This run uses the IHP SG13G2 PDK with a modified .lib file. The gates' delay, capacitance and power values were changed, so the results differ from those of the original IHP SG13G2. The other PDK files (.lef, .gds, wire RC) are unchanged.

--- src/rtl/enigma_rotor_engine.sv ---
// Streaming rotor cipher: capital letters pass through NUM_ROTORS stepping affine rotors, a fixed
// XOR-1 reflector and back; other characters are echoed. Optional plugboard: ENIGMA_PLUGBOARD_EN.
module enigma_rotor_engine #(
  parameter int NUM_ROTORS = 3,
  parameter int CHAR_W     = 8
) (
  input  logic                    clk,
  input  logic                    rst_n,
  input  logic                    in_valid,
  output logic                    in_ready,
  input  logic [CHAR_W-1:0]       in_data,
  output logic                    out_valid,
  input  logic                    out_ready,
  output logic [CHAR_W-1:0]       out_data,
  input  logic                    load_en,
  input  logic [5*NUM_ROTORS-1:0] load_pos,
`ifdef ENIGMA_PLUGBOARD_EN
  input  logic [9:0]              load_plug,
`endif
  output logic [5*NUM_ROTORS-1:0] rotor_pos
);

  typedef enum logic [2:0] {
    S_IDLE,
    S_FWD,
    S_REFL,
    S_BWD,
    S_DONE
`ifdef ENIGMA_PLUGBOARD_EN
    , S_PLUG_IN
    , S_PLUG_OUT
`endif
  } state_t;

  localparam int ROT_M [4] = '{3, 5, 7, 11};
  localparam int ROT_A [4] = '{1, 7, 12, 20};
  localparam int ROT_I [4] = '{9, 21, 15, 19};
  localparam logic [1:0] LAST_IDX = 2'(NUM_ROTORS - 1);

  function automatic logic [4:0] add26(input logic [4:0] a, input logic [4:0] b);
    logic [5:0] s;
    s = {1'b0, a} + {1'b0, b};
    if (s >= 6'd26) s = s - 6'd26;
    return s[4:0];
  endfunction

  // Operands are always 0..25, so a+26-b stays within six bits.
  function automatic logic [4:0] sub26(input logic [4:0] a, input logic [4:0] b);
    logic [5:0] s;
    s = {1'b0, a} + 6'd26 - {1'b0, b};
    if (s >= 6'd26) s = s - 6'd26;
    return s[4:0];
  endfunction

  function automatic logic [4:0] affine26(input logic [4:0] y, input int m, input int a);
    int t;
    t = m * int'(y) + a;
    return 5'(t % 26);
  endfunction

  function automatic logic [4:0] fold26(input logic [4:0] v);
    return (v >= 5'd26) ? v - 5'd26 : v;
  endfunction

  state_t            state_q, state_d;
  logic [1:0]        idx_q, idx_d;
  logic [4:0]        x_q, x_d;
  logic [4:0]        pos_q [NUM_ROTORS];
  logic [4:0]        pos_d [NUM_ROTORS];
  logic [4:0]        step_pos [NUM_ROTORS];
  logic              out_valid_q, out_valid_d;
  logic [CHAR_W-1:0] out_data_q, out_data_d;
  logic              rdy_en_q, rdy_en_d;
  logic [4:0]        fwd_x [NUM_ROTORS];
  logic [4:0]        bwd_x [NUM_ROTORS];
  logic [4:0]        fwd_sel, bwd_sel;
  logic              is_letter;
  logic [4:0]        in_idx;
  logic              accept;
`ifdef ENIGMA_PLUGBOARD_EN
  logic [4:0]        plug_a_q, plug_a_d;
  logic [4:0]        plug_b_q, plug_b_d;

  function automatic logic [4:0] plug_swap(input logic [4:0] v, input logic [4:0] a,
                                           input logic [4:0] b);
    if (v == a) return b;
    if (v == b) return a;
    return v;
  endfunction
`endif

  // Both directions share y = (x + p) mod 26; only the wiring differs.
  for (genvar gi = 0; gi < NUM_ROTORS; gi++) begin : g_rotor
    logic [4:0] y;
    assign y          = add26(x_q, pos_q[gi]);
    assign fwd_x[gi]  = sub26(affine26(y, ROT_M[gi], ROT_A[gi]), pos_q[gi]);
    assign bwd_x[gi]  = sub26(affine26(sub26(y, 5'(ROT_A[gi])), ROT_I[gi], 0), pos_q[gi]);
    assign rotor_pos[5*gi +: 5] = pos_q[gi];
  end

  always_comb begin
    fwd_sel = fwd_x[0];
    bwd_sel = bwd_x[0];
    for (int k = 0; k < NUM_ROTORS; k++) begin
      if (idx_q == 2'(k)) begin
        fwd_sel = fwd_x[k];
        bwd_sel = bwd_x[k];
      end
    end
  end

  // Odometer stepping: each rotor advances only when its lower neighbour wraps.
  always_comb begin
    logic carry;
    carry = 1'b1;
    for (int k = 0; k < NUM_ROTORS; k++) begin
      step_pos[k] = pos_q[k];
      if (carry) begin
        if (pos_q[k] == 5'd25) begin
          step_pos[k] = 5'd0;
        end else begin
          step_pos[k] = pos_q[k] + 5'd1;
          carry       = 1'b0;
        end
      end
    end
  end

  assign is_letter = (in_data >= CHAR_W'(8'h41)) && (in_data <= CHAR_W'(8'h5A));
  assign in_idx    = 5'(in_data - CHAR_W'(8'h41));
  assign in_ready  = rdy_en_q && (state_q == S_IDLE) && !load_en;
  assign accept    = in_valid && in_ready;
  assign out_valid = out_valid_q;
  assign out_data  = out_data_q;

  always_comb begin
    state_d     = state_q;
    idx_d       = idx_q;
    x_d         = x_q;
    pos_d       = pos_q;
    out_valid_d = out_valid_q;
    out_data_d  = out_data_q;
    rdy_en_d    = 1'b1;
`ifdef ENIGMA_PLUGBOARD_EN
    plug_a_d    = plug_a_q;
    plug_b_d    = plug_b_q;
`endif
    case (state_q)
      S_IDLE: begin
        if (load_en) begin
          for (int k = 0; k < NUM_ROTORS; k++) pos_d[k] = fold26(load_pos[5*k +: 5]);
`ifdef ENIGMA_PLUGBOARD_EN
          plug_a_d = fold26(load_plug[4:0]);
          plug_b_d = fold26(load_plug[9:5]);
`endif
        end else if (accept) begin
          if (is_letter) begin
            pos_d = step_pos;
            x_d   = in_idx;
            idx_d = 2'd0;
`ifdef ENIGMA_PLUGBOARD_EN
            state_d = S_PLUG_IN;
`else
            state_d = S_FWD;
`endif
          end else begin
            out_data_d  = in_data;
            out_valid_d = 1'b1;
            state_d     = S_DONE;
          end
        end
      end
`ifdef ENIGMA_PLUGBOARD_EN
      S_PLUG_IN: begin
        x_d     = plug_swap(x_q, plug_a_q, plug_b_q);
        state_d = S_FWD;
      end
`endif
      S_FWD: begin
        x_d = fwd_sel;
        if (idx_q == LAST_IDX) state_d = S_REFL;
        else                   idx_d   = idx_q + 2'd1;
      end
      S_REFL: begin
        x_d     = x_q ^ 5'd1;
        idx_d   = LAST_IDX;
        state_d = S_BWD;
      end
      S_BWD: begin
        x_d = bwd_sel;
        if (idx_q == 2'd0) begin
`ifdef ENIGMA_PLUGBOARD_EN
          state_d = S_PLUG_OUT;
`else
          out_data_d  = CHAR_W'(bwd_sel) + CHAR_W'(8'h41);
          out_valid_d = 1'b1;
          state_d     = S_DONE;
`endif
        end else begin
          idx_d = idx_q - 2'd1;
        end
      end
`ifdef ENIGMA_PLUGBOARD_EN
      S_PLUG_OUT: begin
        x_d         = plug_swap(x_q, plug_a_q, plug_b_q);
        out_data_d  = CHAR_W'(plug_swap(x_q, plug_a_q, plug_b_q)) + CHAR_W'(8'h41);
        out_valid_d = 1'b1;
        state_d     = S_DONE;
      end
`endif
      S_DONE: begin
        if (out_ready) begin
          out_valid_d = 1'b0;
          state_d     = S_IDLE;
        end
      end
      default: state_d = S_IDLE;
    endcase
  end

  always_ff @(posedge clk or negedge rst_n) begin
    if (!rst_n) begin
      state_q     <= S_IDLE;
      idx_q       <= 2'd0;
      x_q         <= 5'd0;
      out_valid_q <= 1'b0;
      out_data_q  <= '0;
      rdy_en_q    <= 1'b0;
      for (int k = 0; k < NUM_ROTORS; k++) pos_q[k] <= 5'd0;
`ifdef ENIGMA_PLUGBOARD_EN
      plug_a_q    <= 5'd0;
      plug_b_q    <= 5'd0;
`endif
    end else begin
      state_q     <= state_d;
      idx_q       <= idx_d;
      x_q         <= x_d;
      out_valid_q <= out_valid_d;
      out_data_q  <= out_data_d;
      rdy_en_q    <= rdy_en_d;
      pos_q       <= pos_d;
`ifdef ENIGMA_PLUGBOARD_EN
      plug_a_q    <= plug_a_d;
      plug_b_q    <= plug_b_d;
`endif
    end
  end

endmodule
--- config.mk ---
export PLATFORM = ihp-sg13g2
export DESIGN_NAME = enigma_rotor_engine
export DESIGN_NICKNAME = d
export VERILOG_FILES = /design/src/rtl/enigma_rotor_engine.sv
export SDC_FILE = /design/constraint.sdc
export NUM_CORES = 1
export LEC_CHECK = 0
export ABC_AREA = 0
export BUFFER_PORTS_ARGS = -buffer_cell sg13g2_buf_2
export CORE_MARGIN = 20
export CORE_UTILIZATION = 31
export DETAILED_ROUTE_END_ITERATION = 12
export LIB_FILES = /design/modified/sg13g2_stdcell_typ_1p20V_25C.lib
export PLACE_DENSITY = 0.46
export SETUP_SLACK_MARGIN = 0.15
export SLEW_MARGIN = 5
export SYNTH_ARGS = -nofsm -noshare
export SYNTH_HDL_FRONTEND = slang
export SYNTH_SLANG_ARGS = --single-unit
--- constraint.sdc ---
create_clock -name clk -period 4.64 [get_ports clk]
set_input_delay 0.232 -clock clk [delete_from_list [all_inputs] [get_ports clk]]
set_output_delay 0.232 -clock clk [all_outputs]
set_load 0.1 [all_outputs]
--- ihp-sg13g2_excerpts/config.mk ---
# Some lines of ihp-sg13g2/config.mk
# A value set with ?= is a default, which the design's own settings replace.
export DONT_USE_CELLS += \
sg13g2_lgcp_1 \
sg13g2_sighold \
sg13g2_slgcp_1 \
sg13g2_dfrbp_2
export CORE_MARGIN ?= 17.5
export PLACE_DENSITY ?= 0.65
export MIN_ROUTING_LAYER    ?= Metal2
export MAX_ROUTING_LAYER    ?= Metal5
--- ihp-sg13g2_excerpts/tech.lef ---
# Some lines of ihp-sg13g2/lef/sg13g2_tech.lef
LAYER Metal2
  TYPE ROUTING ;
  DIRECTION VERTICAL ;
  PITCH 0.48 ;
  WIDTH 0.20 ;
END Metal2
LAYER Metal3
  TYPE ROUTING ;
  DIRECTION HORIZONTAL ;
  PITCH 0.42 ;
  WIDTH 0.20 ;
END Metal3
LAYER Metal4
  TYPE ROUTING ;
  DIRECTION VERTICAL ;
  PITCH 0.48 ;
  WIDTH 0.20 ;
END Metal4
LAYER Metal5
  TYPE ROUTING ;
  DIRECTION HORIZONTAL ;
  PITCH 0.42 ;
  WIDTH 0.20 ;
END Metal5
# Some lines of ihp-sg13g2/lef/sg13g2_stdcell.lef
SITE CoreSite
  CLASS CORE ;
  SIZE 0.48 BY 3.78 ;
END CoreSite
--- ihp-sg13g2_excerpts/setRC.tcl ---
# Some lines of ihp-sg13g2/setRC.tcl
# kohm/um and pF/um, for estimates until the routed wires are extracted.
set_layer_rc -layer Metal2 -resistance 2.53519E-03 -capacitance 1.69121E-04
set_layer_rc -layer Metal3 -resistance 1.54329E-03 -capacitance 1.82832E-04
set_layer_rc -layer Metal4 -resistance 6.31424E-04 -capacitance 1.66454E-04
set_layer_rc -layer Metal5 -resistance 6.84051E-04 -capacitance 8.57431E-05
set_wire_rc -signal -resistance 2.07259E-03 -capacitance 1.73072E-04
set_wire_rc -clock -resistance 2.48603E-03 -capacitance 1.44812E-04
--- ihp-sg13g2_excerpts/modified/cells.lib ---
/* modified .lib: these are not the original PDK's values */
/* Excerpt of the modified library that the flow read. It holds, for a selection of cell families,
   the type with the most total area after synthesis of the first run. It also covers part of the
   worst setup path after synthesis of the first run. Delay tables are given for some arcs of that
   path, cut to the rows and columns near its slews and loads. Of an arc's conditions, only those
   that set its delay on the path are kept. The other tables are samples, cut to their first index
   points. Everything else is left out. */
/* /design/modified/sg13g2_stdcell_typ_1p20V_25C.lib (modified) */
library (sg13g2_stdcell_typ_1p20V_25C) {
  delay_model : table_lookup;
  capacitive_load_unit (1,pf);
  leakage_power_unit : "1pW";
  time_unit : "1ns";
  voltage_unit : "1V";
  nom_voltage : 1.2;
  power_lut_template (POWER_7x7ds1) {
    variable_1 : input_transition_time;
    variable_2 : total_output_net_capacitance;
  }
  lu_table_template (TIMING_DELAY_7x7ds1) {
    variable_1 : input_net_transition;
    variable_2 : total_output_net_capacitance;
  }
  power_lut_template (passive_POWER_7x1ds1) {
    variable_1 : input_transition_time;
  }
  cell (sg13g2_a21oi_1) {
    area : 9.072;
    cell_leakage_power : 83.5682;
    pin (Y) {
      direction : "output";
      function : "!((A1*A2)+B1)";
    }
    pin (A1) {
      direction : "input";
      capacitance : 0.00268239;
    }
    pin (A2) {
      direction : "input";
      capacitance : 0.00271405;
    }
    pin (B1) {
      direction : "input";
      capacitance : 0.00256168;
    }
  }
  cell (sg13g2_a221oi_1) {
    area : 14.5152;
    pin (Y) {
      direction : "output";
      function : "!((A1*A2)+(B1*B2)+C1)";
      timing () {
        related_pin : "B2";
        timing_sense : negative_unate;
        timing_type : combinational;
        when : "(A1 * !A2 * B1 * !C1)";
        cell_rise (TIMING_DELAY_7x7ds1) {
          index_1 ("0.0186, 0.0966, 0.174");
          index_2 ("0.001, 0.0234");
          values ( \
            "0.0837221, 0.239382", \
            "0.106288, 0.26332", \
            "0.122841, 0.284186" \
          );
        }
      }
    }
    pin (A1) {
      direction : "input";
      capacitance : 0.00264023;
    }
    pin (A2) {
      direction : "input";
      capacitance : 0.0026722;
    }
    pin (B1) {
      direction : "input";
      capacitance : 0.00260283;
    }
    pin (B2) {
      direction : "input";
      capacitance : 0.00268833;
    }
    pin (C1) {
      direction : "input";
      capacitance : 0.00254175;
    }
  }
  cell (sg13g2_and2_1) {
    area : 9.072;
    cell_leakage_power : 189.902;
    pin (X) {
      direction : "output";
      function : "(A*B)";
    }
    pin (A) {
      direction : "input";
      capacitance : 0.00167809;
    }
    pin (B) {
      direction : "input";
      capacitance : 0.00167384;
    }
  }
  cell (sg13g2_and3_2) {
    area : 12.7008;
    pin (X) {
      direction : "output";
      function : "(A*B*C)";
      timing () {
        related_pin : "A";
        timing_sense : positive_unate;
        timing_type : combinational;
        cell_fall (TIMING_DELAY_7x7ds1) {
          index_1 ("0.0186, 0.0966, 0.174");
          index_2 ("0.001, 0.0468, 0.078");
          values ( \
            "0.0636445, 0.120628, 0.15152", \
            "0.0974992, 0.155352, 0.186351", \
            "0.120802, 0.180852, 0.212002" \
          );
        }
      }
    }
    pin (A) {
      direction : "input";
      capacitance : 0.00168594;
    }
    pin (B) {
      direction : "input";
      capacitance : 0.00166581;
    }
    pin (C) {
      direction : "input";
      capacitance : 0.00166837;
    }
  }
  cell (sg13g2_buf_1) {
    area : 7.2576;
    cell_leakage_power : 158.856;
    pin (X) {
      direction : "output";
      function : "A";
    }
    pin (A) {
      direction : "input";
      capacitance : 0.00169754;
    }
  }
  cell (sg13g2_buf_4) {
    area : 14.5152;
    pin (X) {
      direction : "output";
      function : "A";
      timing () {
        related_pin : "A";
        timing_sense : positive_unate;
        timing_type : combinational;
        cell_fall (TIMING_DELAY_7x7ds1) {
          index_1 ("0.0186, 0.0966, 0.174");
          index_2 ("0.001, 0.0936");
          values ( \
            "0.057449, 0.116514", \
            "0.0918575, 0.151851", \
            "0.114563, 0.176475" \
          );
        }
      }
    }
    pin (A) {
      direction : "input";
      capacitance : 0.00277661;
    }
  }
  cell (sg13g2_dfrbpq_1) {
    area : 48.9888;
    cell_leakage_power : 454.359;
    pin (Q) {
      direction : "output";
      function : "IQ";
      timing () {
        related_pin : "CLK";
        timing_sense : non_unate;
        timing_type : rising_edge;
        cell_rise (TIMING_DELAY_7x7ds1) {
          index_1 ("0.0186, 0.0966, 0.174");
          index_2 ("0.0648, 0.108");
          values ( \
            "0.282863, 0.383279", \
            "0.314703, 0.415184", \
            "0.336144, 0.436595" \
          );
        }
      }
    }
    pin (CLK) {
      direction : "input";
      capacitance : 0.00268659;
      internal_power () {
        rise_power (passive_POWER_7x1ds1) {
          index_1 ("0.0186, 0.0966");
          values ( \
            "0.0119305, 0.0115133" \
          );
        }
      }
    }
    pin (D) {
      direction : "input";
      capacitance : 0.00137703;
    }
    pin (RESET_B) {
      direction : "input";
      capacitance : 0.00493406;
    }
    ff (IQ,IQN) {
      clear : "RESET_B'";
      clocked_on : "CLK";
      next_state : "D";
    }
  }
  cell (sg13g2_inv_1) {
    area : 5.4432;
    cell_leakage_power : 66.7834;
    pin (Y) {
      direction : "output";
      function : "!(A)";
      timing () {
        related_pin : "A";
        timing_sense : negative_unate;
        timing_type : combinational;
        cell_rise (TIMING_DELAY_7x7ds1) {
          index_1 ("0.0186, 0.0966, 0.174");
          index_2 ("0.001, 0.0234");
          values ( \
            "0.0195365, 0.0806521", \
            "0.0378417, 0.12101", \
            "0.0469863, 0.152978" \
          );
        }
      }
    }
    pin (A) {
      direction : "input";
      capacitance : 0.00272408;
    }
  }
  cell (sg13g2_mux2_1) {
    area : 18.144;
    cell_leakage_power : 261.119;
    pin (X) {
      direction : "output";
      function : "(!S*A0)+(S*A1)";
      timing () {
        related_pin : "S";
        timing_sense : negative_unate;
        timing_type : combinational;
        when : "(A0 * !A1)";
        cell_fall (TIMING_DELAY_7x7ds1) {
          index_1 ("0.0186, 0.0966");
          index_2 ("0.001, 0.0234");
          values ( \
            "0.0845503, 0.124857", \
            "0.104915, 0.145178" \
          );
        }
      }
    }
    pin (A0) {
      direction : "input";
      capacitance : 0.0025303;
    }
    pin (A1) {
      direction : "input";
      capacitance : 0.002625;
    }
    pin (S) {
      direction : "input";
      capacitance : 0.00459578;
    }
  }
  cell (sg13g2_nand2_1) {
    area : 7.2576;
    cell_leakage_power : 72.3086;
    pin (Y) {
      direction : "output";
      function : "!(A*B)";
      internal_power () {
        related_pin : "B";
        rise_power (POWER_7x7ds1) {
          index_1 ("0.0186, 0.0966, 0.174");
          index_2 ("0.001, 0.0234, 0.039");
          values ( \
            "0.00232096, 0.00249651, 0.00246714", \
            "0.00213945, 0.00233454, 0.00234072", \
            "0.00227787, 0.00226116, 0.00230532" \
          );
        }
      }
    }
    pin (A) {
      direction : "input";
      capacitance : 0.00285707;
    }
    pin (B) {
      direction : "input";
      capacitance : 0.00294834;
    }
  }
  cell (sg13g2_nand4_1) {
    area : 10.8864;
    pin (Y) {
      direction : "output";
      function : "!(A*B*C*D)";
      timing () {
        related_pin : "D";
        timing_sense : negative_unate;
        timing_type : combinational;
        cell_rise (TIMING_DELAY_7x7ds1) {
          index_1 ("0.0186, 0.0966");
          index_2 ("0.001, 0.0234");
          values ( \
            "0.0211896, 0.0620719", \
            "0.0418987, 0.0892533" \
          );
        }
      }
    }
    pin (A) {
      direction : "input";
      capacitance : 0.00284232;
    }
    pin (B) {
      direction : "input";
      capacitance : 0.00298024;
    }
    pin (C) {
      direction : "input";
      capacitance : 0.00299878;
    }
    pin (D) {
      direction : "input";
      capacitance : 0.00296935;
    }
  }
  cell (sg13g2_nor2_1) {
    area : 7.2576;
    cell_leakage_power : 74.6312;
    pin (Y) {
      direction : "output";
      function : "!(A+B)";
    }
    pin (A) {
      direction : "input";
      capacitance : 0.00249336;
    }
    pin (B) {
      direction : "input";
      capacitance : 0.00239363;
    }
  }
  cell (sg13g2_nor4_2) {
    area : 21.7728;
    pin (Y) {
      direction : "output";
      function : "!(A+B+C+D)";
      timing () {
        related_pin : "B";
        timing_sense : negative_unate;
        timing_type : combinational;
        cell_fall (TIMING_DELAY_7x7ds1) {
          index_1 ("0.0186, 0.0966, 0.174");
          index_2 ("0.001, 0.0468");
          values ( \
            "0.0230664, 0.0674191", \
            "0.048805, 0.105855", \
            "0.0641503, 0.135819" \
          );
        }
      }
    }
    pin (A) {
      direction : "input";
      capacitance : 0.00472228;
    }
    pin (B) {
      direction : "input";
      capacitance : 0.00468807;
    }
    pin (C) {
      direction : "input";
      capacitance : 0.00465109;
    }
    pin (D) {
      direction : "input";
      capacitance : 0.00453786;
    }
  }
  cell (sg13g2_o21ai_1) {
    area : 9.072;
    cell_leakage_power : 108.91;
    pin (Y) {
      direction : "output";
      function : "!((A1+A2)*B1)";
      timing () {
        related_pin : "A1";
        timing_sense : negative_unate;
        timing_type : combinational;
        cell_rise (TIMING_DELAY_7x7ds1) {
          index_1 ("0.0186, 0.0966");
          index_2 ("0.001, 0.0234");
          values ( \
            "0.0501311, 0.16772", \
            "0.0715112, 0.192024" \
          );
        }
      }
      internal_power () {
        related_pin : "B1";
        rise_power (POWER_7x7ds1) {
          index_1 ("0.0186, 0.0966, 0.174");
          index_2 ("0.001, 0.0234");
          values ( \
            "0.00184697, 0.00240706", \
            "0.00167971, 0.00214965", \
            "0.00184142, 0.00199189" \
          );
        }
      }
    }
    pin (A1) {
      direction : "input";
      capacitance : 0.00229265;
    }
    pin (A2) {
      direction : "input";
      capacitance : 0.00227161;
    }
    pin (B1) {
      direction : "input";
      capacitance : 0.00218255;
    }
  }
  cell (sg13g2_or2_1) {
    area : 9.072;
    cell_leakage_power : 122.938;
    pin (X) {
      direction : "output";
      function : "(A+B)";
    }
    pin (A) {
      direction : "input";
      capacitance : 0.00214781;
    }
    pin (B) {
      direction : "input";
      capacitance : 0.00199849;
    }
  }
  cell (sg13g2_or4_1) {
    area : 14.5152;
    pin (X) {
      direction : "output";
      function : "(A+B+C+D)";
      timing () {
        related_pin : "C";
        timing_sense : positive_unate;
        timing_type : combinational;
        cell_fall (TIMING_DELAY_7x7ds1) {
          index_1 ("0.0186, 0.0966, 0.174");
          index_2 ("0.001, 0.0234");
          values ( \
            "0.111379, 0.169428", \
            "0.12855, 0.187026", \
            "0.142865, 0.201913" \
          );
        }
      }
    }
    pin (A) {
      direction : "input";
      capacitance : 0.00225143;
    }
    pin (B) {
      direction : "input";
      capacitance : 0.00217252;
    }
    pin (C) {
      direction : "input";
      capacitance : 0.00214402;
    }
    pin (D) {
      direction : "input";
      capacitance : 0.00207259;
    }
  }
  cell (sg13g2_tiehi) {
    area : 7.2576;
    cell_leakage_power : 76.0666;
    pin (L_HI) {
      direction : "output";
      function : "1";
    }
  }
  cell (sg13g2_xnor2_1) {
    area : 14.5152;
    cell_leakage_power : 255.145;
    pin (Y) {
      direction : "output";
      function : "!(A^B)";
      timing () {
        related_pin : "A";
        timing_sense : non_unate;
        timing_type : combinational;
        cell_rise (TIMING_DELAY_7x7ds1) {
          index_1 ("0.0186, 0.0966");
          index_2 ("0.001, 0.0234, 0.039");
          values ( \
            "0.0310058, 0.106257, 0.157518", \
            "0.0467045, 0.124592, 0.176061" \
          );
        }
      }
    }
    pin (A) {
      direction : "input";
      capacitance : 0.00432878;
    }
    pin (B) {
      direction : "input";
      capacitance : 0.003918;
    }
  }
}
(results with the modified .lib)
# Word level (Yosys, flattened, before mapping)
# Cells that the tools add are included.
[classes]
bitwise_logic = 2
order_cmp = 17
multipliers = 6
n_shift = 0
eq_ne = 18
mux = 58
n_reduce_logical = 24
add_sub_neg = 46
div_mod_pow = 6
[op_table]
columns = ["cell", "n"]
rows = [
  ["$mod 32x6->32 const B", 6],
  ["$mux 5", 27],
  ["$sub 5x5->5 const B", 15],
  ["$ge 6x5->1 const B", 12],
  ["$add 5x5->6 const B", 9],
  ["$mux 15", 3],
  ["$sub 6x5->6", 6],
  ["$mux 8", 4],
  ["$pmux 5 s4", 1],
  ["$add 5x5->6", 3],
  ["$mul 4x5->9 const A", 2],
  ["$mux 3", 6],
  ["$ne 2x2->1 const B", 9],
  ["$mul 3x5->8 const A", 2],
  ["$pmux 8 s2", 1],
  ["$add 5x1->5 const B", 3],
  ["$eq 5x5->1 const B", 3],
  ["$ge 5x5->1 const B", 3],
  ["$pmux 3 s5", 1],
  ["$reduce_and 5->1", 3],
  ["$reduce_and 4->1", 3],
  ["$reduce_and 6->1", 2],
  ["$mul 5x5->10 const A", 1],
  ["$mux 2", 5],
  ["other kinds (30)", 47],
]
[totals]
latchBits = 0
romBits = 0
mem_bits_rw = 0
word_cells = 187
reg_bits = 35
out_inout_bits = 25
mem_count = 0
inputBits = 28

# Depth between registers and ports, before layout
# Gate-level depths: netlist of the first run.
[depth]
word_depth = 18
ltp_mapped = 31
ltp_nobuf = 19

# Least setup slack after synthesis of the first run
# Ideal clock, no wire load.
[synth_timing]
path_kind = "reg-to-reg"
from = "reg pos_q, in the netlist rotor_pos[0]"
to = "reg out_data_q[2] (netlist: out_data[2])"
slack_ns = 1.958
setup_time_ns = 0.097
period_less_slack_ns = 2.682
arrival_ns = 2.585
stages_incl_launch_ff = 28
t_required_ns = 4.543
n_path_buf = 8
path_cell_list = "dfrbpq_1 -> buf_8 -> a22oi_1 -> or3_1 -> buf_8 -> a221oi_1 -> buf_8 -> mux2_1 -> and3_2 -> nand4_1 -> buf_4 -> buf_8 -> a221oi_1 -> nor4_2 -> a22oi_1 -> buf_8 -> or3_1 -> a221oi_1 -> a21oi_1 -> or4_1 -> buf_4 -> o21ai_1 -> nor4_2 -> o21ai_1 -> nand4_1 -> buf_8 -> or4_1 -> nand4_1"
[synth_between]
elab_chain_len = 18
word_cells_on_any_way = 21
cone_classes = "add/sub (9); mul (1); div (1); order compare (3); mux (7)"
[synth_rtl]
columns = ["element", "line", "source"]
rows = [
  ["start, declared", "68", "logic [4:0] pos_q [NUM_ROTORS];"],
  ["start signal, assigned", "241", "pos_q <= pos_d;"],
  ["$add 5x5->6", "42", "s = {1'b0, a} + {1'b0, b};"],
  ["$sub 5x5->5 or $ge 6x5->1 (tied branches)", "43", "if (s >= 6'd26) s = s - 6'd26;"],
  ["$mux 5", "43", ""],
  ["$add 5x5->6", "50", "s = {1'b0, a} + 6'd26 - {1'b0, b};"],
  ["$sub 6x1->6", "50", ""],
  ["$sub 5x5->5 or $ge 6x5->1 (tied branches)", "51", "if (s >= 6'd26) s = s - 6'd26;"],
  ["$mux 5", "51", ""],
  ["$mul 4x5->9", "57", "t = m * int'(y) + a;"],
  ["$mod 32x6->32", "58", "return 5'(t % 26);"],
  ["$add 5x5->6", "50", ""],
  ["$sub 6x5->6 (*)", "50", ""],
  ["$sub 5x5->5 or $ge 6x5->1 (tied branches)", "51", ""],
  ["$mux 5 (*)", "51", ""],
  ["$mux 5 (*) (2 in a row)", "105", "if (idx_q == 2'(k)) begin"],
  ["$add 5x7->8 (*)", "195", "out_data_d = CHAR_W'(bwd_sel) + CHAR_W'(8'h41);"],
  ["$mux 8 (*)", "191", "if (idx_q == 2'd0) begin"],
  ["$pmux 8 s2 (*)", "148", "case (state_q)"],
  ["end signal, assigned", "239", "out_data_q <= out_data_d;"],
  ["end, declared", "72", "logic [CHAR_W-1:0] out_data_q, out_data_d;"],
]
# Mark *: on every way between the ends. The rest lies on a longest branch, timed or not. The select of a mux whose other input is x is not followed.
# A chain may end at the register's enable or synchronous reset.

# Worst setup path in the final report of the first run
[layout_timing]
from = "reg x_q[1]"
to = "reg out_data_q[1] (netlist: out_data[1])"
[layout_between]
elab_chain_len = 18
word_cells_on_any_way = 53
cone_classes = "add/sub (25); mul (3); div (3); order compare (9); mux (13)"
[layout_rtl]
columns = ["element", "line", "source"]
rows = [
  ["start, declared", "67", "logic [4:0] x_q, x_d;"],
  ["start signal, assigned", "225", "x_q <= 5'd0;"],
  ["start signal, assigned", "237", "x_q <= x_d;"],
  ["$add 5x5->6", "42", ""],
  ["$sub 5x5->5 or $ge 6x5->1 (tied branches)", "43", ""],
  ["$mux 5", "43", ""],
  ["$add 5x5->6", "50", ""],
  ["$sub 6x1->6 or $sub 6x3->6 (tied branches)", "50", ""],
  ["$sub 5x5->5 or $ge 6x5->1 (tied branches)", "51", ""],
  ["$mux 5", "51", ""],
  ["$mul 4x5->9 or $mul 5x5->10 (tied branches)", "57", ""],
  ["(+2 left out)", "--", ""],
  ["$sub 6x5->6", "50", ""],
  ["$sub 5x5->5 or $ge 6x5->1 (tied branches)", "51", ""],
  ["$mux 5", "51", ""],
  ["$mux 5", "105", ""],
  ["$mux 5 (*)", "105", ""],
  ["$add 5x7->8 (*)", "195", ""],
  ["$mux 8 (*)", "191", ""],
  ["$pmux 8 s2 (*)", "148", ""],
]
# Marks and branches as above.

# Cells and area after synthesis of the first run, for the excerpt's cell types
[synth_cell_usage]
columns = ["cell_type", "n", "total_area_um2"]
rows = [
  ["dfrbpq_1", 35, 1714.6],
  ["o21ai_1", 165, 1496.9],
  ["nand2_1", 166, 1204.8],
  ["nor2_1", 164, 1190.2],
  ["a21oi_1", 130, 1179.4],
  ["a221oi_1", 77, 1117.7],
  ["xnor2_1", 73, 1059.6],
  ["buf_1", 142, 1030.6],
  ["buf_4", 49, 711.2],
  ["mux2_1", 36, 653.2],
  ["and2_1", 59, 535.2],
  ["nand4_1", 38, 413.7],
  ["or2_1", 42, 381.0],
  ["inv_1", 41, 223.2],
  ["nor4_2", 10, 217.7],
  ["or4_1", 7, 101.6],
  ["and3_2", 2, 25.4],
  ["tiehi", 1, 7.3],
  ["types not in the excerpt (22)", 561, 6629.5],
  ["all cells", 1798, 19892.8],
]

# Slew, load and delay along the worst setup path after synthesis of the first run
# Ideal clock, no wire load.
[synth_launch]
path_kind = "reg-to-reg"
launch_clock_arrival_ns = 0.0000
[synth_arcs]
columns = ["cell_type", "arc", "edge_in_out", "input_slew_ns", "output_load_pF", "arc_delay_ns", "out_arrival_ns"]
rows = [
  ["dfrbpq_1", "CLK to Q", "rise to rise", 0.0000, 0.1065, 0.3723, 0.3723],
  ["buf_8", "A to X", "rise to rise", 0.3666, 0.0064, 0.1491, 0.5214],
  ["a22oi_1", "A1 to Y", "rise to fall", 0.0311, 0.0065, 0.0571, 0.5784],
  ["or3_1", "B to X", "fall to fall", 0.0872, 0.0063, 0.1144, 0.6928],
  ["buf_8", "A to X", "fall to fall", 0.0297, 0.0176, 0.0683, 0.7611],
  ["a221oi_1", "B2 to Y", "fall to rise", 0.0208, 0.0065, 0.1228, 0.8839],
  ["buf_8", "A to X", "rise to rise", 0.1173, 0.0164, 0.0979, 0.9818],
  ["mux2_1", "S to X", "rise to fall", 0.0243, 0.0017, 0.0873, 1.0690],
  ["and3_2", "A to X", "fall to fall", 0.0193, 0.0045, 0.0683, 1.1374],
  ["nand4_1", "B to Y", "fall to rise", 0.0218, 0.0029, 0.0234, 1.1608],
  ["buf_4", "A to X", "rise to rise", 0.0232, 0.0155, 0.0784, 1.2392],
  ["buf_8", "A to X", "rise to rise", 0.0304, 0.0292, 0.0668, 1.3060],
  ["(+4 left out)", "--", "--", "--", "--", "--", "--"],
  ["or3_1", "B to X", "fall to fall", 0.0222, 0.0026, 0.0903, 1.7384],
  ["a221oi_1", "B1 to Y", "fall to rise", 0.0223, 0.0074, 0.1206, 1.8590],
  ["a21oi_1", "B1 to Y", "rise to fall", 0.1266, 0.0045, 0.0482, 1.9072],
  ["or4_1", "A to X", "fall to fall", 0.0398, 0.0027, 0.1339, 2.0411],
  ["buf_4", "A to X", "fall to fall", 0.0275, 0.0076, 0.0656, 2.1066],
  ["o21ai_1", "A2 to Y", "fall to rise", 0.0198, 0.0047, 0.0636, 2.1703],
  ["nor4_2", "B to Y", "rise to fall", 0.0625, 0.0045, 0.0414, 2.2117],
  ["o21ai_1", "A1 to Y", "fall to rise", 0.0268, 0.0031, 0.0634, 2.2751],
  ["nand4_1", "D to Y", "rise to fall", 0.0514, 0.0063, 0.0846, 2.3596],
  ["buf_8", "A to X", "fall to fall", 0.0681, 0.0150, 0.0843, 2.4439],
  ["or4_1", "C to X", "fall to fall", 0.0211, 0.0028, 0.1167, 2.5607],
  ["nand4_1", "D to Y", "fall to rise", 0.0279, 0.0014, 0.0243, 2.5850],
]
[synth_capture]
arrival_ns = 2.5850
t_required_ns = 4.5429
slack_ns = 1.9579

(results with the modified .lib)
==> flow_metrics.py, run 1 <==
metrics = {
    "layout": {
        "num_antenna_cells": 0,
        "fill_cells": 4478,
        "final_net_count": 1734,
        "area_growth_pct": -7.87,
        "drive_gt1_share_pct": 5.68,
        "layout.cells.non_filler": 1709,
    },
    "grt": {
        "grtUsageTotal_pct": 7.67,
        "grt_pass1_wl_um": 79500,
        "grt_max_degree": 9,
        "antenna_found_initial": 0,
        "grt_pass1_vias": 12100,
        "grt_overflow": 0,
    },
    "synthesis": {
        "yosys_register_bits": 35,
        "ys_seq_area_share_pct": 8.62,
        "ys_dominant_reg_cell": "dfrbpq_1",
        "ys_types": 40,
        "yosysWarnings": 1,
        "netlist_instances": 1798,
        "synth_nets": 1826,
        "avgSynthCellArea_um2": 11.1,
        "syn_area_mm2": 0.0199,
    },
    "detailed_routing": {
        "remaining_drc_errors": 0,
        "viasPerCell": 7.25,
        "routed_wl_um": 51700,
        "postRouteAntennaNets": 0,
        "first_iter_violations": 947,
        "wl_per_cell_um": 30.3,
        "routed-via-count": 12400,
        "firstDrtPassIters": 5,
    },
    "floorplan": {
        "ioPinCount": 53,
        "tapCellCount": 0,
        "dieArea_mm2": 0.0860,
        "initial_utilization_pct": 31.5,
        "die_h_um": 293,
        "core_area_mm2": 0.0631,
        "placementRows": 66,
        "dieWidth_um": 293,
    },
    "sta": {
        "fin_crit_sh_pct": 75.0,
        "fin_ws_ns": 1.16,
        "fin_worst_skew_ns": 0.00521,
        "max_freq_mhz": 287,
        "hold_violations": 0,
        "setup_violations": 0,
        "min_period_ns": 3.48,
        "worstMarginPinSlew_ns": 0.533,
        "setup_tns_ns": 0,
        "rsz0062_at_grt": "false",
        "drv_fanout": 0,
        "hold_slack_ns": 0.206,
        "relSlewSlack_pct": 78.7,
        "slew_violations": 0,
    },
    "worst_hold_path": {
        "hold_path_class": "in -> reg",
        "hold_start": "load_pos[10]",
    },
    "clocking": {
        "postCtsSetupRepairBufs": 0,
        "cts_tree": "done",
        "clock_latency_ns": 0.15,
        "clock-sinks": 35,
        "clkSlewWorstSetupHoldPaths_ns": 0.03,
        "ctsHoldBuffers": 0,
        "cts_inserted_buffers": 9,
        "postCtsResizedCells": 0,
        "h-tree-depth": 3,
        "clock_path_buffers": 2,
        "root_buffer": "buf_8",
    },
    "setup_path": {
        "crit_fanout": 8,
        "reg2reg_setup_slack_ns": 1.16,
        "slowest_stage": "a221oi_1",
        "required_ns": 4.70,
        "r2r-start": "x_q[1]",
        "critPathLaunchType": "flip-flop",
        "path_cells": "buf_1 -> buf_1 -> and2_1 -> a221oi_1 -> nor2_1 -> a22oi_1 -> nor4_1 -> and4_1 -> nor4_2 -> a221oi_1 -> xnor2_1 -> nor4_2 -> o21ai_1 -> a221oi_1 -> xor2_1 -> mux2_1 -> a22oi_1 -> o21ai_1 -> o21ai_1 -> mux2_1",
        "critPathTopFamily": "compound AO/OA/AOI/OAI gates",
        "cp-end-kind": "flip-flop",
        "slowest_delay_ns": 0.43,
        "critPathKind": "reg -> reg",
        "cp-startpoint": "x_q[1]",
        "cp.buffers_inverters": 2,
        "critPathArrivalTime_ns": 3.54,
    },
    "placement": {
        "portBuffers": 52,
        "dp.cells": 1695,
        "gp_congestion": 0.513,
        "dp_hpwl_um": 42600,
        "pre_cts_ws_ns": 1.28,
    },
    "status": {
        "status": "completed",
    },
    "run": {
        "cap_violations": 0,
    },
}
[worst reg2reg max path, stage by stage, from the launching register on]
cell and delay (ns):
dfrbpq_1 0.18, buf_1 0.12, buf_1 0.19, and2_1 0.12, a221oi_1 0.07, nor2_1 0.22, a22oi_1 0.10, nor4_1 0.42
and4_1 0.23, nor4_2 0.03, a221oi_1 0.43, xnor2_1 0.14, nor4_2 0.17, o21ai_1 0.08, a221oi_1 0.31, xor2_1 0.12
mux2_1 0.10, a22oi_1 0.15, o21ai_1 0.08, o21ai_1 0.07, mux2_1 0.06
[sequential cells by signal (all words and copies together) (netlist names)]
signal,cells
rdy_en_q,1
rotor_pos,15
out_data,8
idx_q,2
out_valid,1
x_q,5
state_q,3
[Yosys cell counts (36+ instances only)]
cell type / number / area share (%)
nand2_1: 166 / 6.1
nand4_1: 38 / 2.1
mux2_1: 36 / 3.3
nand2b_1: 45 / 2.1
or2_1: 42 / 1.9
a21o_1: 38 / 2.4
nor3_1: 73 / 3.3
buf_2: 74 / 3.4
nand3_1: 86 / 3.9
xnor2_1: 73 / 5.3
and2_1: 59 / 2.7
a21oi_1: 130 / 5.9
a221oi_1: 77 / 5.6
a22oi_1: 56 / 3.1
buf_1: 142 / 5.2
nor2_1: 164 / 6.0
inv_1: 41 / 1.1
o21ai_1: 165 / 7.5
buf_4: 49 / 3.6
[layout by cell type (no fill, tap or decap), types with 5 or more instances in the layout]
cell type / n
nand2b_1: 45
nor4_1: 25
a221oi_1: 77
xor2_1: 20
mux2_1: 36
nand2_1: 166
and3_1: 16
o21ai_1: 165
nand4_1: 38
buf_4: 5
mux4_1: 6
or3_1: 13
a22oi_1: 56
or2_1: 42
buf_1: 148
a21o_1: 38
nor3_1: 73
nor2b_1: 18
nand3_1: 86
buf_2: 52
nand3b_1: 11
xnor2_1: 73
buf_8: 9
inv_1: 41
dfrbpq_1: 35
and4_1: 23
and2_1: 59
nand2_2: 5
a21oi_2: 8
or4_1: 7
nor2_1: 164
a21oi_1: 130
nor4_2: 10
[area by class of cell]
cell class | instances | area, µm² | area share [%]
Clock buffer | 14 | 285 | 1.55
Multi-Input combinational cell | 1416 | 14500 | 79.3
Sequential cell | 35 | 1710 | 9.35
Tie cell | 1 | 7.26 | 0.0396
Timing Repair Buffer | 200 | 1550 | 8.43
Inverter | 43 | 238 | 1.30
[metrics by stage]
stage,area [µm²],util (%)
finish,18300,29.0
global placement,18000,28.6
detailed placement,18000,28.6
global route,18300,29.0
floorplan,19900,-
CTS,18300,29.0
[metal layers]
metal	wire length, µm	track usage [%]	part of all wire (%)
Metal2	25200	18.4	49
Metal5	9	0	0.017
Metal4	2490	0.105	4.8
Metal3	24000	12.7	46
[cell families (layout without fill, tap and decap cells)]
kind of cell    after synthesis  count (layout)  synth area share (%)
xor+xnor                     93              93                  6.79
compound gates              475             475                  25.2
flops                        35              35                  8.62
mux                          42              42                  4.43
simple gates                806             806                  36.6
other cells                   1               1                0.0365
buf+inv                     346             257                  18.3
[worst paths after layout]
path / end / depth (start not counted)
worst max-delay path: out_data[1] / 20
worst min-delay path: rotor_pos[10] / 3
worst max register to register: out_data[1] / 20
worst min register to register: out_data[5] / 2
max in group asynchronous: rotor_pos[2] / 3
min in group asynchronous: idx_q[0] / 1
Power of run 1 is not shown: default switching activity piles up to over one toggle a cycle in this logic, so the estimate is an artifact.
==> run 2, diff against run 1 <==
ABC_AREA = 1   (was 0)
clock period = 3.4 ns   (was 4.64 ns; I/O delays follow)
(results with the modified .lib)
==> run 2 against run 1 <==
Effect of this change:
- fmax up 10%
- worst setup slack worse by 0.92 ns
- cell count down 15%
- global-route usage down 1.6 points
- final area down 18%
- core utilization up 6.2 points
- sequential share of layout area up 2.2 points
- synthesized cell count down 29%
- non-clock buffer count unchanged
- area after synthesis down 32%
- first-iteration DRC count down 73%
- critical endpoint is now out_data[3]
==> flow_metrics.py, run 2 <==
metrics = {
    "synthesis": {
        "netlist_instances": 1280,
        "ys_seq_area_share_pct": 12.7,
        "syn_area_mm2": 0.0135,
        "synthTopCellsByCount": "nand2_1, inv_1, xnor2_1, o21ai_1, nand3_1",
        "ys_dominant_reg_cell": "dfrbpq_1",
        "netlist.area_leader.share_pct": 15.5,
        "synth_compound_area_share_pct": 12.0,
        "synth_xor_area_share_pct": 23.7,
        "synth_nets": 1308,
        "synth.area.mux_share_pct": 0.134,
        "yosysWarnings": 1,
        "synth_comb_area_leader": "simple AND/OR/NAND/NOR gates",
        "yosysTopAreaCell": "xnor2_1",
        "synth_area_leaders": "xnor2_1, nand2_1, dfrbpq_1",
        "yosys.area_share.simple_pct": 39.6,
        "avgSynthCellArea_um2": 10.6,
        "yosys_register_bits": 35,
        "ys_types": 37,
        "synth.most_common_cell": "nand2_1",
    },
    "floorplan": {
        "initial_utilization_pct": 31.8,
        "dieWidth_um": 249,
        "tapCellCount": 0,
        "core_area_mm2": 0.0425,
        "die_h_um": 249,
        "placementRows": 54,
        "ioPinCount": 53,
        "dieArea_mm2": 0.0619,
    },
    "worst_hold_path": {
        "whs_path_depth": 3,
        "min_to": "out_data[7]",
        "hold_path_class": "in -> reg",
        "hold_start": "in_data[7]",
    },
    "sta": {
        "fin_worst_skew_ns": 0.00657,
        "drv_fanout": 0,
        "worstMarginPinSlew_ns": 0.318,
        "relSlewSlack_pct": 87.3,
        "slew_violations": 0,
        "hold_slack_ns": 0.172,
        "setup_violations": 0,
        "hold_violations": 0,
        "min_period_ns": 3.16,
        "rsz0062_at_grt": "true",
        "setup_tns_ns": 0,
        "max_freq_mhz": 317,
        "fin_crit_sh_pct": 92.9,
    },
    "grt": {
        "grt_pass1_wl_um": 45200,
        "grt_pass1_vias": 7676,
        "grtUsageTotal_pct": 6.09,
        "antenna_found_initial": 0,
        "grt_max_degree": 9,
        "grt_overflow": 0,
    },
    "setup_path": {
        "critPathKind": "reg -> reg",
        "slowest_delay_ns": 0.18,
        "critPathArrivalTime_ns": 3.21,
        "rr_worst_depth": 54,
        "slowest_stage": "dfrbpq_2",
        "required_ns": 3.45,
        "critPathLaunchType": "flip-flop",
        "r2r_end": "out_data[3]",
        "reg2reg_setup_slack_ns": 0.24,
        "r2r-start": "x_q[1]",
        "crit_top_cell": "nand2_2",
        "crit_fanout": 5,
        "cp-end-kind": "flip-flop",
    },
    "clocking": {
        "cts_tree": "done",
        "h-tree-depth": 3,
        "ctsHoldBuffers": 0,
        "clock-sinks": 35,
        "clock_path_buffers": 2,
        "root_buffer": "buf_8",
        "clkSlewWorstSetupHoldPaths_ns": 0.03,
        "cts_inserted_buffers": 9,
        "clock_latency_ns": 0.15,
    },
    "layout": {
        "num_antenna_cells": 0,
        "drive_gt1_share_pct": 17.2,
        "area_growth_pct": 10.8,
        "layout_commonest_cell": "nand2_1",
        "final_net_count": 1480,
        "final_cell_mix": "nand2_1, xnor2_1, buf_1",
        "final_util_pct": 35.2,
        "fill_cells": 3026,
        "largest_reg_flops": 15,
    },
    "placement": {
        "dp_hpwl_um": 24400,
        "portBuffers": 52,
        "gp_congestion": 0.480,
    },
    "detailed_routing": {
        "routed_wl_um": 29300,
        "viasPerCell": 5.31,
        "remaining_drc_errors": 0,
        "first_iter_violations": 257,
        "routed-via-count": 7727,
        "postRouteAntennaNets": 0,
        "wl_per_cell_um": 20.2,
        "firstDrtPassIters": 4,
    },
    "status": {
        "status": "completed",
    },
    "run": {
        "cap_violations": 0,
    },
}
[run 2: cells by family after synthesis]
family | after synthesis
other cells | 1
simple gates | 639
compound gates | 173
xor+xnor | 221
mux | 1
buf+inv | 210
flops | 35
[run 2: area by class of cell]
class                           count  area, µm²  area share (%)
Multi-Input combinational cell   1034      10400            69.4
Sequential cell                    35       1730            11.5
Timing Repair Buffer              200       1550            10.4
Inverter                          171       1000            6.70
Clock buffer                       14        285            1.90
Tie cell                            1       7.26          0.0484
[run 2: how the worst max path moves through the flow]
stage	startpoint	endpoint	slack, ns	cells past startpoint
after floorplan	rotor_pos[1]	out_data[3]	0.21	57
after global placement	x_q[0]	x_q[4]	0.02	52
after detailed placement	x_q[0]	x_q[1]	-0.01	52
after CTS	x_q[1]	x_q[4]	0.14	52
after global routing	x_q[1]	x_q[2]	-0.08	55
final	x_q[1]	out_data[3]	0.24	54
[run 2: per-stage QoR]
stage | cell area, µm² | cells | setup slack (ns)
6_report | 15000 | 1455 | 0.241
5_1_grt | 15000 | 1455 | -0.0782
2_1_floorplan | 13500 | 1280 | 0.214
3_3_place_gp | 13700 | 1332 | 0.0227
3_5_place_dp | 13700 | 1332 | -0.0134
4_1_cts | 14000 | 1358 | 0.143
[run 2: metal layers]
layer   wire length [µm]  part of all wire (%)  GRT usage (%)
Metal2             15800                    54           14.2
Metal3             13100                    45           10.5
Metal4               432                   1.5              0
Metal5                 0                     0              0
[run 2: timing repair]
item                       in CTS  in global routing
setup endpoints to repair       8                  8
setup buffers                  12                 97
gates resized for setup         1                 68
pin swaps                       3                 77
[run 2: critical path, delay by kind of cell, from the launching register on]
kind,cells,cell delay (ns)
buffers and inverters,5,0.28
AND/OR/NAND/NOR,34,1.43
flip-flops,1,0.18
XOR/XNOR,10,0.77
AO/OA/AOI/OAI,5,0.41
Power of run 2 is left out for the same reason.
==> run 3, diff against run 2 <==
MAX_ROUTING_LAYER = Metal4   (was not set)
(results with the modified .lib)
==> run 3 against run 2 <==
Effect of this change:
- first-iteration DRC count down 13%
- non-clock buffer count unchanged
- sequential cell count unchanged
- worst setup slack worse by 0.0028 ns
- routed wire length barely moved
- fmax hardly changed
- final area is the same
- register-to-register slack about the same
- cell count unchanged
- clock-buffer cell count is the same
- die area stayed put
==> flow_metrics.py, run 3 (synthesis gave the netlist of run 2 again) <==
metrics = {
    "setup_path": {
        "cp-startpoint": "x_q[1]",
        "crit_top_cell": "nand2_2",
        "critPathArrivalTime_ns": 3.21,
        "r2r_end": "x_q[1]",
        "critPathLaunchType": "flip-flop",
        "critPathKind": "reg -> reg",
        "slowest_delay_ns": 0.18,
        "rr_worst_depth": 51,
        "cp-end-kind": "flip-flop",
        "crit_fanout": 5,
        "r2r-start": "x_q[1]",
        "crit_end": "x_q[1]",
        "slowest_stage": "dfrbpq_2",
        "required_ns": 3.45,
        "reg2reg_setup_slack_ns": 0.24,
    },
    "run": {
        "cap_violations": 0,
    },
    "clocking": {
        "h-tree-depth": 3,
        "root_buffer": "buf_8",
        "clock-sinks": 35,
        "cts_tree": "done",
        "clkSlewWorstSetupHoldPaths_ns": 0.03,
        "cts_inserted_buffers": 9,
        "clock_latency_ns": 0.15,
        "clock_path_buffers": 2,
    },
    "placement": {
        "portBuffers": 52,
        "gp_congestion": 0.592,
        "dp_hpwl_um": 24400,
    },
    "floorplan": {
        "tapCellCount": 0,
        "placementRows": 54,
        "ioPinCount": 53,
        "initial_utilization_pct": 31.8,
        "die_h_um": 249,
        "dieWidth_um": 249,
        "core_area_mm2": 0.0425,
        "dieArea_mm2": 0.0619,
    },
    "detailed_routing": {
        "routed_wl_um": 29300,
        "dr_wl_metal4_um": 491,
        "remaining_drc_errors": 0,
        "drt-metal2-wl_um": 15700,
        "wl_per_cell_um": 20.1,
        "top_layer": "Metal4",
        "postRouteAntennaNets": 0,
        "firstDrtPassIters": 4,
        "dr_wl_metal3_um": 13100,
        "first_iter_violations": 223,
        "routed-via-count": 7737,
        "viasPerCell": 5.32,
    },
    "sta": {
        "min_period_ns": 3.16,
        "drv_fanout": 0,
        "hold_violations": 0,
        "rsz0062_at_grt": "true",
        "slew_violations": 0,
        "max_freq_mhz": 316,
        "relSlewSlack_pct": 87.9,
        "setup_violations": 0,
        "worstMarginPinSlew_ns": 0.304,
        "fin_crit_sh_pct": 93.0,
        "fin_worst_skew_ns": 0.00578,
    },
    "layout": {
        "layout_commonest_cell": "nand2_1",
        "final_net_count": 1480,
        "multi_input_area_mm2": 0.0104,
        "largest_reg_flops": 15,
        "num_antenna_cells": 0,
        "final_cell_mix": "nand2_1, xnor2_1, buf_1",
        "drive_gt1_share_pct": 17.2,
        "final_util_pct": 35.2,
        "area_growth_pct": 10.8,
        "ff_latch_area_mm2": 0.00173,
        "fill_cells": 3028,
    },
    "grt": {
        "grtUsageTotal_pct": 8.44,
        "grt_pass1_wl_um": 45300,
        "antenna_found_initial": 0,
        "grt_overflow": 0,
        "grt_max_degree": 9,
        "grt_pass1_vias": 7722,
    },
    "status": {
        "status": "completed",
    },
    "worst_hold_path": {
        "hold_path_class": "in -> reg",
    },
}
-- run 3: cell counts in the layout (fill, tap and decap cells not counted) --
Identical to the previous run, type by type.
-- run 3: timing repair --
item                       in CTS  in global routing
gates cloned                    0                  0
hold buffers                    0                  0
setup endpoints to repair       8                  8
pin swaps                       3                 77
setup buffers                  12                 97
resized for setup               1                 68
-- run 3: worst min path at each step --
stage / startpoint / to / slack [ns] / cells past startpoint
floorplan: rst_n / idx_q[0] / 0.25 / 0
global placement: out_data[7] / out_data[7] / 0.22 / 2
detailed placement: out_data[7] / out_data[7] / 0.22 / 2
CTS: in_data[7] / out_data[7] / 0.16 / 3
global route: in_data[7] / out_data[7] / 0.16 / 3
finish: in_data[7] / out_data[7] / 0.17 / 3
-- run 3: layout make-up --
class | instances | share of cell area [%]
multi-input cells | 1034 | 69.4
flip-flops and latches | 35 | 11.5
repair buffers | 200 | 10.4
inverters | 171 | 6.70
clock buffers | 14 | 1.90
tie cells | 1 | 0.0484
-- run 3: layer usage --
| layer | track usage [%] | up-vias |
|---|---|---|
| Metal1 | - | 4344 |
| Metal5 | - | - |
| Metal4 | 0 | 0 |
| Metal3 | 10.6 | 59 |
| Metal2 | 14.2 | 3334 |
-- run 3: stage by stage --
stage	setup slack, ns	area [µm²]	hold WS [ns]	TNS, ns	instances
6_report	0.238	15000	0.173	0	1455
5_1_grt	-0.0782	15000	0.161	-0.463	1455
4_1_cts	0.143	14000	0.156	0	1358
3_5_place_dp	-0.0134	13700	0.215	-0.0256	1332
3_3_place_gp	0.0227	13700	0.217	0	1332
2_1_floorplan	0.214	13500	0.251	0	1280
-- run 3: critical path, delay by kind of cell, from the launching register on --
family | cells | cell delay [ns]
compound gates | 3 | 0.28
xor+xnor | 10 | 0.84
buf+inv | 3 | 0.20
flops | 1 | 0.18
simple gates | 35 | 1.58
Power of run 3 is left out for the same reason.
